## src/rtl/display_pkg.sv

```systemverilog
// Shared constants for the seven-segment display path: digit count, special
// display codes, and the active-low segment pattern for every glyph.
// Segment bit order everywhere is {g,f,e,d,c,b,a}, where 0 lights a segment.
package display_pkg;

    localparam int NUM_DIGITS = 8;

    // Display codes with a fixed meaning beyond the hex range
    localparam logic [5:0] CODE_H     = 6'h10;
    localparam logic [5:0] CODE_L     = 6'h11;
    localparam logic [5:0] CODE_P     = 6'h12;
    localparam logic [5:0] CODE_U     = 6'h13;
    localparam logic [5:0] CODE_R     = 6'h14;
    localparam logic [5:0] CODE_N     = 6'h15;
    localparam logic [5:0] CODE_O     = 6'h16;
    localparam logic [5:0] CODE_DASH  = 6'h23;
    localparam logic [5:0] CODE_BLANK = 6'h3F;

    // Hex digits
    localparam logic [6:0] SEG_0 = 7'b1000000;
    localparam logic [6:0] SEG_1 = 7'b1111001;
    localparam logic [6:0] SEG_2 = 7'b0100100;
    localparam logic [6:0] SEG_3 = 7'b0110000;
    localparam logic [6:0] SEG_4 = 7'b0011001;
    localparam logic [6:0] SEG_5 = 7'b0010010;
    localparam logic [6:0] SEG_6 = 7'b0000010;
    localparam logic [6:0] SEG_7 = 7'b1111000;
    localparam logic [6:0] SEG_8 = 7'b0000000;
    localparam logic [6:0] SEG_9 = 7'b0010000;
    localparam logic [6:0] SEG_A = 7'b0001000;
    localparam logic [6:0] SEG_B = 7'b0000011;
    localparam logic [6:0] SEG_C = 7'b1000110;
    localparam logic [6:0] SEG_D = 7'b0100001;
    localparam logic [6:0] SEG_E = 7'b0000110;
    localparam logic [6:0] SEG_F = 7'b0001110;

    // Letter glyphs
    localparam logic [6:0] SEG_H = 7'b0001001;
    localparam logic [6:0] SEG_L = 7'b1000111;
    localparam logic [6:0] SEG_P = 7'b0001100;
    localparam logic [6:0] SEG_U = 7'b1000001;
    localparam logic [6:0] SEG_R = 7'b0101111;
    localparam logic [6:0] SEG_N = 7'b0101011;
    localparam logic [6:0] SEG_O = 7'b0100011;

    // Punctuation / blank
    localparam logic [6:0] SEG_DASH  = 7'b0111111;
    localparam logic [6:0] SEG_BLANK = 7'b1111111;

    // Active-low one-hot anode pattern selecting a single digit
    function automatic logic [NUM_DIGITS-1:0] anode_select_n(input logic [2:0] idx);
        return ~(NUM_DIGITS'(1) << idx);
    endfunction

endpackage

```

## src/rtl/glyph_decoder.sv

```systemverilog
// Purely combinational map from a 6-bit display code to active-low segments.
// Anything not explicitly listed renders as blank.
module glyph_decoder
    import display_pkg::*;
(
    input  logic [5:0] i_code,
    output logic [6:0] o_seg
);

    // Table lookup with blank as the fallback for unlisted codes
    always_comb begin
        o_seg = SEG_BLANK;
        case (i_code)
            6'h00:      o_seg = SEG_0;
            6'h01:      o_seg = SEG_1;
            6'h02:      o_seg = SEG_2;
            6'h03:      o_seg = SEG_3;
            6'h04:      o_seg = SEG_4;
            6'h05:      o_seg = SEG_5;
            6'h06:      o_seg = SEG_6;
            6'h07:      o_seg = SEG_7;
            6'h08:      o_seg = SEG_8;
            6'h09:      o_seg = SEG_9;
            6'h0A:      o_seg = SEG_A;
            6'h0B:      o_seg = SEG_B;
            6'h0C:      o_seg = SEG_C;
            6'h0D:      o_seg = SEG_D;
            6'h0E:      o_seg = SEG_E;
            6'h0F:      o_seg = SEG_F;
            CODE_H:     o_seg = SEG_H;
            CODE_L:     o_seg = SEG_L;
            CODE_P:     o_seg = SEG_P;
            CODE_U:     o_seg = SEG_U;
            CODE_R:     o_seg = SEG_R;
            CODE_N:     o_seg = SEG_N;
            CODE_O:     o_seg = SEG_O;
            CODE_DASH:  o_seg = SEG_DASH;
            default:    o_seg = SEG_BLANK;
        endcase
    end

endmodule

```

## src/rtl/display_scanner.sv

```systemverilog
// Time-multiplexed eight-digit seven-segment driver. A prescaler divides the
// clock into digit slots; each slot opens with a short all-anodes-off dead
// time to suppress ghosting. The eight codes are snapshotted only at frame
// boundaries so a frame never mixes old and new values. Digits flagged in
// blink_mask are hidden during alternate blink half-periods.
module display_scanner
    import display_pkg::*;
#(
    parameter int REFRESH_DIV  = 50000,
    parameter int DEAD_CYCLES  = 16,
    parameter int BLINK_FRAMES = 64
)(
    input  logic                  clock,
    input  logic                  reset,
    input  logic [5:0]            d1,
    input  logic [5:0]            d2,
    input  logic [5:0]            d3,
    input  logic [5:0]            d4,
    input  logic [5:0]            d5,
    input  logic [5:0]            d6,
    input  logic [5:0]            d7,
    input  logic [5:0]            d8,
    input  logic [NUM_DIGITS-1:0] blink_mask,
    output logic [NUM_DIGITS-1:0] an,
    output logic [6:0]            seg
);

    localparam int PRE_W = $clog2(REFRESH_DIV);
    localparam int FRM_W = (BLINK_FRAMES > 1) ? $clog2(BLINK_FRAMES) : 1;

    localparam logic [PRE_W-1:0] PRE_LAST = PRE_W'(REFRESH_DIV - 1);
    localparam logic [PRE_W-1:0] PRE_DEAD = PRE_W'(DEAD_CYCLES);
    localparam logic [FRM_W-1:0] FRM_LAST = FRM_W'(BLINK_FRAMES - 1);

    logic [PRE_W-1:0]      r_pre;
    logic [2:0]            r_idx;
    logic [FRM_W-1:0]      r_frame;
    logic                  r_blink_phase;
    logic [5:0]            r_snap [NUM_DIGITS];
    logic [NUM_DIGITS-1:0] r_an;
    logic [6:0]            r_seg;

    logic [5:0]            w_codes [NUM_DIGITS];
    logic                  w_slot_tick;
    logic                  w_frame_tick;
    logic                  w_dead;
    logic                  w_hide;
    logic [5:0]            w_cur_code;
    logic [6:0]            w_glyph;

    // d1 feeds digit 0 (an[0]) through d8 feeding digit 7
    assign w_codes[0] = d1;
    assign w_codes[1] = d2;
    assign w_codes[2] = d3;
    assign w_codes[3] = d4;
    assign w_codes[4] = d5;
    assign w_codes[5] = d6;
    assign w_codes[6] = d7;
    assign w_codes[7] = d8;

    assign w_slot_tick  = (r_pre == PRE_LAST);
    assign w_frame_tick = w_slot_tick && (r_idx == 3'd7);
    assign w_dead       = (r_pre < PRE_DEAD);
    assign w_hide       = blink_mask[r_idx] & r_blink_phase;
    assign w_cur_code   = r_snap[r_idx];

    glyph_decoder u_glyph (
        .i_code (w_cur_code),
        .o_seg  (w_glyph)
    );

    // Prescaler and digit index: one slot every REFRESH_DIV cycles, idx wraps 7->0
    always_ff @(posedge clock or negedge reset) begin
        if (!reset) begin
            r_pre <= '0;
            r_idx <= '0;
        end else if (w_slot_tick) begin
            r_pre <= '0;
            r_idx <= r_idx + 3'd1;
        end else begin
            r_pre <= r_pre + PRE_W'(1);
        end
    end

    // Frame counter and blink phase advance only on frame boundaries
    always_ff @(posedge clock or negedge reset) begin
        if (!reset) begin
            r_frame       <= '0;
            r_blink_phase <= 1'b0;
        end else if (w_frame_tick) begin
            if (r_frame == FRM_LAST) begin
                r_frame       <= '0;
                r_blink_phase <= ~r_blink_phase;
            end else begin
                r_frame <= r_frame + FRM_W'(1);
            end
        end
    end

    // Snapshot all codes together at the frame boundary for coherent frames
    always_ff @(posedge clock or negedge reset) begin
        if (!reset) begin
            for (int i = 0; i < NUM_DIGITS; i++) begin
                r_snap[i] <= CODE_BLANK;
            end
        end else if (w_frame_tick) begin
            for (int i = 0; i < NUM_DIGITS; i++) begin
                r_snap[i] <= w_codes[i];
            end
        end
    end

    // Output register: anodes gated by dead time and blink, segments always driven
    always_ff @(posedge clock or negedge reset) begin
        if (!reset) begin
            r_an  <= '1;
            r_seg <= SEG_BLANK;
        end else begin
            r_an  <= (w_dead || w_hide) ? '1 : anode_select_n(r_idx);
            r_seg <= w_glyph;
        end
    end

    assign an  = r_an;
    assign seg = r_seg;

endmodule

```

## config.mk

```make
export PLATFORM = asap7
export DESIGN_NAME = display_scanner
export DESIGN_NICKNAME = d
export VERILOG_FILES = /design/src/rtl/display_pkg.sv /design/src/rtl/glyph_decoder.sv /design/src/rtl/display_scanner.sv
export SDC_FILE = /design/constraint.sdc
export NUM_CORES = 1
export LEC_CHECK = 0
export ABC_AREA = 1
export BUFFER_PORTS_ARGS = -buffer_cell BUFx2_ASAP7_75t_R
export CORE_MARGIN = 2.5
export CORE_UTILIZATION = 45
export CORNER = BC
export DETAILED_ROUTE_END_ITERATION = 10
export HOLD_SLACK_MARGIN = 2.0
export PLACE_DENSITY = 0.63
export SLEW_MARGIN = 20
export SYNTH_ARGS = -nofsm -noshare
export SYNTH_HDL_FRONTEND = slang
export SYNTH_HIERARCHICAL = 1
export SYNTH_MINIMUM_KEEP_SIZE = 0
export SYNTH_SLANG_ARGS = --single-unit
```

## constraint.sdc

```tcl
# times in ps, capacitances in fF
create_clock -name clock -period 325 [get_ports clock]
set_clock_uncertainty 15 [all_clocks]
set_input_delay 32.5 -clock clock [delete_from_list [all_inputs] [get_ports clock]]
set_output_delay 32.5 -clock clock [all_outputs]
set_load 2 [all_outputs]
```

After elaboration in Yosys (flattened, before gate mapping)
Memories as Yosys holds them, arrays and structs flattened. A register that Yosys moved wholly into a read port is not among the register bits.
Cells that the tools add are included.
W data, S select, Z words.
Operators by class
  $add $sub $neg: 3
  $mul: 0
  div/mod/pow operators: 0
  $lt $le $gt $ge: 3
  equality and inequality tests: 3
  shifts and indexed selects: 1
  muxes and demuxes: 8
  bitwise logic cells: 4
  reductions and logical operators: 4
Operators by type and width (count)
  $bmux W6 S3: 1
  $mux W6: 3
  $add A16 B1 Y16 const B: 1
  $eq A16 B16 Y1 const B: 1
  $lt A16 B5 Y1 const B: 1
  $mux W16: 1
  $mux W8: 1
  $not A8 Y8: 1
  $shl A1 B3 Y8 const A: 1
  $add A6 B1 Y6 const B: 1
  $eq A6 B6 Y1 const B: 1
  $ge A4 B4 Y1 const B: 1
  $lt A3 B4 Y1 const B: 1
  $not A3 Y4: 1
  $add A3 B1 Y3 const B: 1
  $bmux W1 S3: 1
  $eq A3 B3 Y1 const B: 1
  $reduce_and A2 Y1: 1
  $and A1 B1 Y1: 1
  $logic_and A1 B1 Y1: 1
  $logic_not A1 Y1: 1
  $logic_or A1 B1 Y1: 1
  $mux W1: 1
  $not A1 Y1: 1
Storage, ports and cells
  flip-flop bits (word level): 82
  latch bits: 0
  bits in writable memories: 0
  memory bits (read-only): 448
  input bits: 58
  memories: 1
Memory list
  (no name shown): depth 64, width 7, rd ports 1, clocked after memory_dff 1, wr ports 0, RTL line glyph_decoder.sv:13  | case (i_code)

Longest topological paths before layout
Gate-level depths: netlist of the first run.
  depth in word-level cells: 5
  gate-level depth with buffers: 14

Cells and area by module
Netlist of the first run, hierarchy kept.
Modules (own cells, without submodules)
  display_scanner: times used 1, cells each 463, area an instance 70.028 µm², seq. area each 33.738 µm²
  glyph_decoder: times used 1, cells each 66, area an instance 7.188 µm², seq. area each 0.000 µm²

Least setup slack after synthesis of the first run
No wires, ideal clock.
  path type: reg-to-reg
  start: register r_idx[0]
  end: register r_seg[0] (netlist: seg[0])
  setup time: 15.0 ps
  arrival: 252.1 ps
  slack: 42.9 ps
  stages on the path, launching flop included: 14
  period minus slack after synthesis: 282.1 ps
  cell sequence: DFFASRHQNx1 -> BUFx4f -> INVx3 -> NOR2x1 -> BUFx3 -> AO22x1 -> AO21x1 -> AO21x1 -> INVx6 -> NAND2x1 -> NAND2x2 -> AO21x1 -> NAND2x1 -> OAI21x1
Between the ends
  word-level cells in the longest chain between the ends: 4
Ends and longest elaborated chain
  start: declaration: RTL line display_scanner.sv:36  | logic [2:0] r_idx;
  start signal: assignment: RTL line display_scanner.sv:79  | r_idx <= r_idx + 3'd1;
  $not A3 Y4 (not written as such): RTL line display_scanner.sv:65  | assign w_cur_code = r_snap[r_idx];
  $bmux W6 S3: RTL line display_scanner.sv:65
  $mux W6 (not written as such) (2 in series): RTL line display_scanner.sv:65
  via w_cur_code[0]: RTL line display_scanner.sv:48  | logic [5:0] w_cur_code;
  end: declaration: RTL line display_scanner.sv:41  | logic [6:0] r_seg;
The timed path passes the listed nets, and every way through them passes these cells. The select of a mux whose other input is x is not followed.
A chain may end at the register's enable or synchronous reset.

Worst setup path in the final report of the first run
  start: register r_idx[1]
  end: register r_seg[5] (netlist: seg[5])
Same word-level chain as after synthesis.

==> metrics.csv, run 1 <==
stage,metric,value,unit
routing,routed vias/inst,5.98,
routing,Post-DRT Antenna Nets,0,
hold_path,hold_sp,d1[5],
synth,Mean Syn Cell Area,0.146,µm²
global_route,vias in the first global route,5239,
layout,# diodes,0,
clocking,H-tree depth,3,
critical_path,worst reg-to-reg path cell count,9,
sta,Fmax,3190,MHz
sta,Final Max Tran Viols,0,
synth,Synth area leader,DFFASRHQNx1,
power_and_ir_drop,PD cells,6310,nW/µm²
placement,PortBufs,72,
sta,Max-Slew Margin vs Limit,0.620,
layout,Layout fillers,907,
floorplanning,starting density of the core,0.468,
sta,Final Worst Setup Slack,11.5,ps
critical_path,critical path class,reg2reg,
placement,placed instance count,765,
floorplanning,die area,328,µm²
layout,Non-Filler Instances,893,
clocking,CTS Buf Count,9,
layout,storage element area,33.7,µm²
placement,setup slack at placement,11.6,ps
layout,Multi-input gate area,35.2,µm²
routing,vias,5343,
routing,Total Wirelength,1560,µm
critical_path,worst-path fanout max,9,
clocking,clock slew at reported path FFs,20,ps
flow_run,Max Cap Viol,0,
critical_path,CP startpoint kind,flop,
synth,top cell type's share of synthesized area,0.437,
critical_path,crit path cell chain,"INVx1, NOR2x1, AO22x1, OA21x2, AO21x1, NAND2x1, AND4x1, OAI21x1, NAND2x2",
sta,endpoints failing setup,0,
critical_path,r2r endpoint,seg[5]$_DFF_PN1_,
critical_path,crit path max-delay cell type,DFFASRHQNx1,
placement,"Cell Area, Placed",86.3,µm²
placement,hpwl dp,1210,µm
critical_path,Worst Path Required,344,ps
critical_path,beginning of the worst register-to-register path,r_idx[1]$_DFFE_PN0P_,
hold_path,HP Class,in2reg,
synth,"top cells by area, synth","DFFASRHQNx1, OAI21x1, NAND2x1, INVx1, NOR2x1",
power_and_ir_drop,Peak supply drop,2.32,mV
outcome,status,"finished, final reports clean",
floorplanning,Die Y,18.1,µm
critical_path,CP peak stage delay,64,ps
floorplanning,num rows,47,
hold_path,Worst Hold Path Cells,5,
power_and_ir_drop,Leakage,57.1,nW
critical_path,Crit. Startpoint,r_idx[1]$_DFFE_PN0P_,
critical_path,r2r setup slk,11,ps
layout,fin area,96.0,µm²
synth,top-count cell post-synth,DFFASRHQNx1,
clocking,CTS Sinks,89,
clocking,clock latency on the worst-skew pair,49,ps
sta,final hold violations,0,
clocking,Max Root-Sink Buffers,2,
floorplanning,core area,165,µm²
sta,crit path time final,314,ps
layout,fraction of layout cells with a size suffix above 1,0.335,
global_route,first-pass GRT wire length,2570,µm
synth,Post-synth top cells,"DFFASRHQNx1, INVx1, NAND2x1",
synth,"Top FF cell, synth",DFFASRHQNx1,
routing,DRC viols,0,
placement,Placer Congestion,0.593,
hold_path,hold endpoint,r_snap[47]$_DFFE_PN1P_,
clocking,Root Driver,BUFx4,
global_route,largest net degree at the start of global routing,48,
synth,Synth Cell Area,77.2,µm²
floorplanning,I/O pin total,73,
sta,period utilization,0.965,
routing,Avg WL per Cell,1.74,µm
critical_path,CP arrival,333,ps
synth,Yosys warnings,33,
routing,First DRT Iteration DRCs,85,
synth,Syn Inst Count,529,
synth,"Seq/Total Area, Yosys",0.437,
synth,Seq cells post-synth,89,
sta,RSZ-0062 raised after global routing,no,
layout,Layout Nets,853,
synth,ys async rst share,1.00,
critical_path,element type at the critical path end,flop,
global_route,grt ovf,0,
floorplanning,Die Width,18.1,µm
sta,final setup TNS,0,ps
sta,Worst-Margin Slew,122,ps
global_route,Total GRT Usage,0.0600,
layout,P&R area growth vs syn,24.3,%
clocking,CTS tree,built,
clocking,Post-CTS Resized,0,
synth,Cell variety after synth,37,
routing,TritonRoute pass-1 iters,4,
==> kinds of logic (layout without fill, tap and decap cells) <==
family	after synthesis	after routing	share of synthesized area
other cells	1	89	0.000566
flops	89	89	0.437
xor+xnor	12	12	0.0249
compound gates	138	138	0.204
buf+inv	118	300	0.106
simple gates	171	171	0.228
==> worst max-delay path: cells and delay by family (launching register included) <==
kind                   cells  cell delay, ps
AO/OA/AOI/OAI              4              98
AND/OR/NAND/NOR            4              97
flip-flops                 1              64
buffers and inverters      1              22
==> report_power, final <==
group	leakage [nW]	switching, mW	internal (mW)	total, mW
sequential	10.9	0	0.316	0.316
clock	1.01	0.144	0.0793	0.223
combinational	45.2	0.0319	0.0342	0.0661
total	57.1	0.176	0.430	0.605
==> registers in the layout, indices dropped and copies added (netlist names) <==
| register | count |
|---|---|
| an | 8 |
| r_blink_phase | 1 |
| r_frame | 6 |
| r_idx | 3 |
| r_pre | 16 |
| r_snap | 48 |
| seg | 7 |
==> timing repair <==
| item | 4_1_cts | 5_1_grt |
|---|---|---|
| setup buffers | 0 | 2 |
| hold buffers | 107 | 4 |
| endpoints found under the hold margin | 68 | 4 |
| setup endpoints to repair | 0 | 2 |
==> metrics by stage <==
stage,hold WS [ps],util,power [mW]
finish,3.78,0.581,0.605
global placement,21.6,0.522,0.364
floorplan,-8.29,-,0.335
global route,2.15,0.581,0.625
CTS,2.06,0.578,0.608
detailed placement,22.2,0.522,0.364
==> layer usage <==
layer  track usage  routed length [µm]
M7               0                   0
M6               0                   0
M5          0.0274                  93
M4          0.0215                 137
M3           0.118                 761
M2           0.126                 564
==> layout by cell type (no fill, tap or decap), types with 2 or more instances in the layout <==
cell type / n
AND2x2: 12
NAND2x1: 76
NOR2x2: 4
NOR2x1: 30
OA21x2: 10
DFFASRHQNx1: 89
OR4x1: 5
INVx1: 82
BUFx3: 9
AND3x1: 12
XOR2x2: 10
NOR3x1: 2
INVx4: 2
AO21x1: 25
NAND2x2: 8
AOI22x1: 5
OAI21x1: 66
BUFx6f: 4
TIEHIx1: 89
AO22x1: 18
NOR3x2: 2
XNOR2x2: 2
BUFx4: 9
AND4x1: 4
NAND3x1: 13
INVx3: 5
INVx6: 2
AOI21x1: 12
BUFx2: 184
==> cell type report <==
| class | count | share of cell area |
|---|---|---|
| clock inverter | 5 | 0.00410 |
| inverter | 89 | 0.0445 |
| tap | 94 | 0.0286 |
| sequential | 89 | 0.352 |
| clock buffer | 10 | 0.0103 |
| timing repair buffer | 196 | 0.153 |
| tie | 89 | 0.0406 |
| multi-input combinational | 321 | 0.367 |
==> worst max-delay path by stage <==
stage                       endpoint
floorplan           seg[0]$_DFF_PN1_
global placement    seg[5]$_DFF_PN1_
detailed placement  seg[5]$_DFF_PN1_
CTS                 seg[5]$_DFF_PN1_
global route        seg[5]$_DFF_PN1_
finish              seg[5]$_DFF_PN1_
No activity file was read; power rests on OpenSTA's default activity.
==> run 2, diff against run 1 <==
clock period = 330 ps   (was 325 ps; I/O delays follow)
==> metrics.csv, run 2 (same netlist as run 1, synthesis figures left out) <==
stage,metric,value,unit,change
clocking,CTS tree,built,,
layout,storage element area,33.7,µm²,unchanged
routing,Post-DRT Antenna Nets,0,,unchanged
clocking,CTS Sinks,89,,unchanged
layout,Layout Nets,840,,-1.5%
power_and_ir_drop,Leakage,56.3,nW,-1.4%
flow_run,Max Cap Viol,0,,unchanged
sta,endpoints failing setup,0,,unchanged
global_route,vias in the first global route,5068,,-3.3%
floorplanning,Die Width,18.1,µm,unchanged
layout,Top reg by flops,r_snap,,
layout,# diodes,0,,unchanged
sta,Fmax,3170,MHz,-0.72%
placement,PortBufs,72,,unchanged
sta,Final Max Tran Viols,0,,unchanged
sta,RSZ-0062 raised after global routing,no,,
layout,Multi-input gate area,35.2,µm²,unchanged
routing,Total Wirelength,1540,µm,-1.3%
routing,WL M3,766,µm,+0.66%
routing,DRT M2 WL,549,µm,-2.7%
layout,fin area,95.3,µm²,-0.65%
sta,Final Hold Slack,4.33,ps,+0.549 ps
layout,"commonest non-fill, non-tap cell in the layout",BUFx2,,
floorplanning,I/O pin total,73,,unchanged
routing,DRC viols,0,,unchanged
critical_path,CP peak stage delay,65,ps,about the same
power_and_ir_drop,Peak supply drop,2.51,mV,+8.2%
routing,Avg WL per Cell,1.75,µm,+0.29%
floorplanning,die area,328,µm²,unchanged
floorplanning,starting density of the core,0.468,,unchanged
critical_path,"Buf+Inv Stages, Crit Path",1,,unchanged
routing,vias,5270,,-1.4%
global_route,largest net degree at the start of global routing,45,,-6.3%
critical_path,element type at the critical path end,flop,,
global_route,Total GRT Usage,0.0593,,-0.000715
critical_path,CP arrival,335,ps,+3 ps
sta,period utilization,0.957,,-0.00770
power_and_ir_drop,Final Power,0.644,mW,+6.3%
outcome,status,"finished, final reports clean",,
layout,max reg flops,48,,unchanged
floorplanning,num rows,47,,unchanged
clocking,H-tree depth,3,,unchanged
critical_path,worst-path fanout max,9,,unchanged
clocking,Max Root-Sink Buffers,2,,unchanged
global_route,grt ovf,0,,unchanged
floorplanning,core area,165,µm²,unchanged
sta,Max-Slew Margin vs Limit,0.577,,-0.0430
clocking,Root Driver,BUFx4,,
layout,Layout fillers,874,,-3.6%
sta,final hold violations,0,,unchanged
critical_path,critical path class,reg2reg,,
placement,hpwl dp,1220,µm,+0.86%
clocking,clock slew at reported path FFs,20,ps,about the same
critical_path,CP startpoint kind,flop,,
floorplanning,Die Y,18.1,µm,unchanged
clocking,CTS Buf Count,9,,unchanged
placement,"Cell Area, Placed",86.4,µm²,+0.14%
clocking,clock latency on the worst-skew pair,49,ps,about the same
layout,P&R area growth vs syn,23.5,%,
clocking,Post-CTS Resized,0,,unchanged
sta,crit path time final,316,ps,+2.28 ps
layout,"commonest non-fill, non-tap cells in the layout","BUFx2, DFFASRHQNx1, TIEHIx1, INVx1, NAND2x1",,
layout,fraction of layout cells with a size suffix above 1,0.324,,-0.0119
critical_path,crit path cell chain,"INVx1, NOR2x1, AO22x1, OA21x2, AO21x1, NAND2x1, AND4x1, OAI21x1, NAND2x2",,
sta,final setup TNS,0,ps,unchanged
sta,Worst-Margin Slew,135,ps,+13.8 ps
hold_path,HP Class,in2reg,,
power_and_ir_drop,PD cells,6750,nW/µm²,+7.0%
global_route,first-pass GRT wire length,2530,µm,-1.3%
critical_path,Worst Path Required,350,ps,+6 ps
critical_path,crit path max-delay cell type,DFFASRHQNx1,,
critical_path,"delay-heaviest family, CP",compound AO/OA/AOI/OAI gates,,
routing,First DRT Iteration DRCs,97,,+14%
routing,TritonRoute pass-1 iters,4,,unchanged
routing,routed vias/inst,6.00,,+0.20%
routing,WL M4,137,µm,unchanged
placement,Placer Congestion,0.600,,+1.1%
-- run 2: layout make-up --
type	count	share of cell area
multi-input combinational	321	0.369
sequential	89	0.354
timing repair buffer	183	0.143
inverter	89	0.0448
tie	89	0.0408
tap	94	0.0288
clock buffer	13	0.0182
clock inverter	1	0.000918
-- run 2: worst paths after layout --
kind / slack (ps) / to / depth (start not counted) / startpoint
worst max-delay path: 14 / seg[5]$_DFF_PN1_ / 9 / r_idx[1]$_DFFE_PN0P_
worst min-delay path: 4 / r_snap[36]$_DFFE_PN1P_ / 5 / d2[0]
worst max register to register: 14 / seg[5]$_DFF_PN1_ / 9 / r_idx[1]$_DFFE_PN0P_
worst min register to register: 21 / r_pre[0]$_DFF_PN0_ / 0 / r_pre[0]$_DFF_PN0_
max in group asynchronous: 211 / r_snap[44]$_DFFE_PN1P_ / 3 / reset
min in group asynchronous: 10 / seg[4]$_DFF_PN1_ / 2 / reset
-- run 2: through the flow --
step | std cells | setup slack (ps) | util
after floorplan | 617 | 47.9 | -
after global placement | 767 | 27.0 | 0.523
after detailed placement | 767 | 19.3 | 0.523
after CTS | 878 | 15.2 | 0.577
after global routing | 879 | 5.17 | 0.577
final | 879 | 14.2 | 0.577
-- run 2: metal layers --
layer | part of all wire | global-route usage | vias to the layer above
M7 | 0 | 0 | -
M6 | 0 | 0 | 0
M5 | 0.055 | 0.0236 | 0
M4 | 0.089 | 0.0212 | 68
M3 | 0.50 | 0.118 | 250
M2 | 0.36 | 0.127 | 2855
M1 | - | - | 2097
-- run 2: repair_timing --
action,CTS,global route
hold endpoints to repair,51,1
hold buffers,97,1
setup buffers,0,0
setup endpoints to repair,0,0
-- run 2: tightest hold or removal path: cells and delay by family --
family          cells  cell delay, ps
simple gates        1               9
buf+inv             3              35
compound gates      1               6
-- run 2: power by group --
group,switching (mW),internal (mW)
clock,0.134,0.135
combinational,0.0306,0.0326
sequential,0,0.311
total,0.164,0.479
==> run 3, diff against run 2 <==
ABC_AREA = default   (was 1)
PLACE_DENSITY = 0.64   (was 0.63)
==> metrics.csv, run 3 <==
stage,metric,value,unit,change
placement,hpwl dp,1040,µm,-15%
clocking,CTS tree,built,,
sta,RSZ-0062 raised after global routing,no,,
synth,Seq cells post-synth,89,,unchanged
clocking,H-tree depth,3,,unchanged
global_route,M3 Usage GRT,0.104,,-0.0131
layout,max reg flops,48,,unchanged
placement,Placer Congestion,0.535,,-11%
clocking,Max Root-Sink Buffers,2,,unchanged
layout,fraction of layout cells with a size suffix above 1,0.491,,+0.167
global_route,M2 Usage GRT,0.137,,+0.00974
floorplanning,num rows,44,,-6.4%
synth,Post-synth top cells,"DFFASRHQNx1, NAND2x1, OA21x2",,
floorplanning,starting density of the core,0.463,,-0.00432
synth,"Seq/Total Area, Yosys",0.505,,+0.0676
routing,Avg WL per Cell,1.79,µm,+2.2%
critical_path,worst-path fanout max,11,,+2
layout,Layout Nets,747,,-11%
sta,final hold violations,0,,unchanged
synth,Syn Inst Count,429,,-19%
power_and_ir_drop,PD cells,6120,nW/µm²,-9.4%
synth,Synth Cell Area,66.9,µm²,-13%
global_route,GR Util M4,0.0257,,+0.00450
critical_path,r2r endpoint,seg[6]$_DFF_PN1_,,
critical_path,CP arrival,345,ps,+9 ps
placement,PortBufs,72,,unchanged
synth,ys async rst share,1.00,,unchanged
routing,Total Wirelength,1400,µm,-9.2%
floorplanning,core area,144,µm²,-13%
sta,endpoints failing setup,0,,unchanged
hold_path,hold endpoint,r_snap[18]$_DFFE_PN1P_,,
global_route,Total GRT Usage,0.0584,,-0.000858
routing,TritonRoute pass-1 iters,4,,unchanged
layout,final core utilization,0.600,,+0.0227
sta,final setup TNS,0,ps,unchanged
clocking,CTS Sinks,89,,unchanged
synth,Cell variety after synth,33,,-11%
synth,top-count cell post-synth,DFFASRHQNx1,,
routing,routed vias/inst,6.28,,+4.7%
floorplanning,Die Width,17.2,µm,-5.0%
critical_path,worst reg-to-reg path cell count,10,,+1
critical_path,beginning of the worst register-to-register path,r_idx[0]$_DFFE_PN0P_,,
critical_path,critical path class,reg2reg,,
hold_path,hold_sp,d5[0],,
critical_path,Worst Path Required,358,ps,+9 ps
routing,First DRT Iteration DRCs,124,,+28%
floorplanning,Die Y,17.2,µm,-5.0%
power_and_ir_drop,Leakage,47.0,nW,-16%
floorplanning,die area,295,µm²,-9.8%
global_route,grt ovf,0,,unchanged
sta,period utilization,0.959,,+0.00248
hold_path,HP Class,in2reg,,
hold_path,Worst Hold Path Cells,4,,-1
sta,Final Max Tran Viols,0,,unchanged
power_and_ir_drop,Peak supply drop,1.98,mV,-21%
critical_path,CP startpoint kind,flop,,
synth,top cell type's share of synthesized area,0.505,,+0.0676
flow_run,Max Cap Viol,0,,unchanged
synth,Mean Syn Cell Area,0.156,µm²,+6.8%
layout,Layout fillers,739,,-15%
outcome,status,"finished, final reports clean",,
synth,"top cells by area, synth","DFFASRHQNx1, OA21x2, NAND2x1, XOR2x2, AO21x1",,
critical_path,element type at the critical path end,flop,,
synth,Yosys warnings,33,,unchanged
routing,vias,4903,,-7.0%
global_route,most used routing layer,M2,,
synth,"Top FF cell, synth",DFFASRHQNx1,,
layout,"commonest non-fill, non-tap cell in the layout",BUFx2,,
sta,Worst-Margin Slew,123,ps,-12.4 ps
sta,crit path time final,317,ps,+0.819 ps
routing,DRC viols,0,,unchanged
global_route,vias in the first global route,4577,,-9.7%
clocking,Post-CTS Resized,0,,unchanged
layout,"commonest non-fill, non-tap cells in the layout","BUFx2, DFFASRHQNx1, TIEHIx1, NAND2x1, OA21x2",,
floorplanning,I/O pin total,73,,unchanged
clocking,Root Driver,BUFx4,,
sta,Fmax,3160,MHz,-0.26%
layout,P&R area growth vs syn,29.5,%,
clocking,clock latency on the worst-skew pair,49,ps,about the same
clocking,clock slew at reported path FFs,20,ps,about the same
sta,Max-Slew Margin vs Limit,0.615,,+0.0386
critical_path,r2r setup slk,13,ps,about the same
routing,Post-DRT Antenna Nets,0,,unchanged
clocking,CTS Buf Count,9,,unchanged
global_route,largest net degree at the start of global routing,34,,-24%
layout,Top reg by flops,r_snap,,
layout,# diodes,0,,unchanged
global_route,first-pass GRT wire length,2290,µm,-9.6%
synth,Synth area leader,DFFASRHQNx1,,
## run 3: layout make-up
class                      instances  area (µm²)  share of cell area
tie                               89        3.89              0.0449
multi-input combinational        285        29.6               0.342
timing repair buffer             187        14.0               0.161
tap                               88        2.57              0.0296
clock inverter                     2       0.160             0.00185
sequential                        89        33.7               0.390
clock buffer                      13        1.41              0.0163
inverter                          28        1.25              0.0145
## run 3: worst max-delay path by stage
stage,from,end,slack (ps),depth (start not counted)
6_report,r_idx[0]$_DFFE_PN0P_,seg[6]$_DFF_PN1_,13,10
5_1_grt,r_idx[0]$_DFFE_PN0P_,seg[6]$_DFF_PN1_,4,10
4_1_cts,r_idx[0]$_DFFE_PN0P_,seg[6]$_DFF_PN1_,17,10
3_5_place_dp,r_idx[0]$_DFFE_PN0P_,seg[6]$_DFF_PN1_,21,10
3_3_place_gp,r_idx[0]$_DFFE_PN0P_,seg[6]$_DFF_PN1_,26,10
2_1_floorplan,r_idx[1]$_DFFE_PN0P_,seg[0]$_DFF_PN1_,46,11
## run 3: timing repair
| action | in CTS | in global routing |
|---|---|---|
| hold endpoints to repair | 74 | 0 |
| hold buffers | 99 | 0 |
| setup buffers | 0 | 0 |
## run 3: kinds of logic (layout without fill, tap and decap cells)
| kind of cell | count (synthesis) | in the layout | synth area share |
|---|---|---|---|
| AO/OA/AOI/OAI | 122 | 122 | 0.198 |
| XOR/XNOR | 20 | 20 | 0.0480 |
| flip-flops | 89 | 89 | 0.505 |
| AND/OR/NAND/NOR | 143 | 143 | 0.196 |
| buffers and inverters | 54 | 230 | 0.0523 |
| other | 1 | 89 | 0.000654 |
## run 3: metal layers
metal  wire length [µm]  part of all wire  up-vias
M1                    -                 -     1907
M2                  552              0.40     2691
M3                  636              0.46      266
M4                  156              0.11       39
M5                   50             0.036        0
M6                    0                 0        0
M7                    0                 0        -
## run 3: through the flow
stage / std cells / worst slack (ps) / hold slack, ps / cell area (µm²) / power (mW)
after floorplan: 517 / 46.3 / -7.79 / 70.7 / 0.249
after global placement: 667 / 26.1 / 29.0 / 77.8 / 0.277
after detailed placement: 667 / 21.3 / 31.7 / 77.8 / 0.277
after CTS: 781 / 16.8 / 3.95 / 86.6 / 0.534
after global routing: 781 / 4.31 / 3.12 / 86.6 / 0.548
final: 781 / 13.4 / 5.37 / 86.6 / 0.530
## run 3: critical path, cell delays in order (launching register included)
cell and delay (ps):
DFFASRHQNx1 66, INVx1 34, NAND2x1 35, OA222x2 33, AND2x2 15, AOI21x1 8
BUFx3 21, OR2x2 21, OA21x2 13, OR3x1 19, OA211x2 27
## run 3: power by group
part / leakage, nW / total [mW] / switching [mW] / internal, mW
Clock: 1.19 / 0.235 / 0.131 / 0.103
Sequential: 9.19 / 0.233 / 0 / 0.233
Combinational: 36.7 / 0.0617 / 0.0285 / 0.0331
Total: 47.0 / 0.530 / 0.160 / 0.370
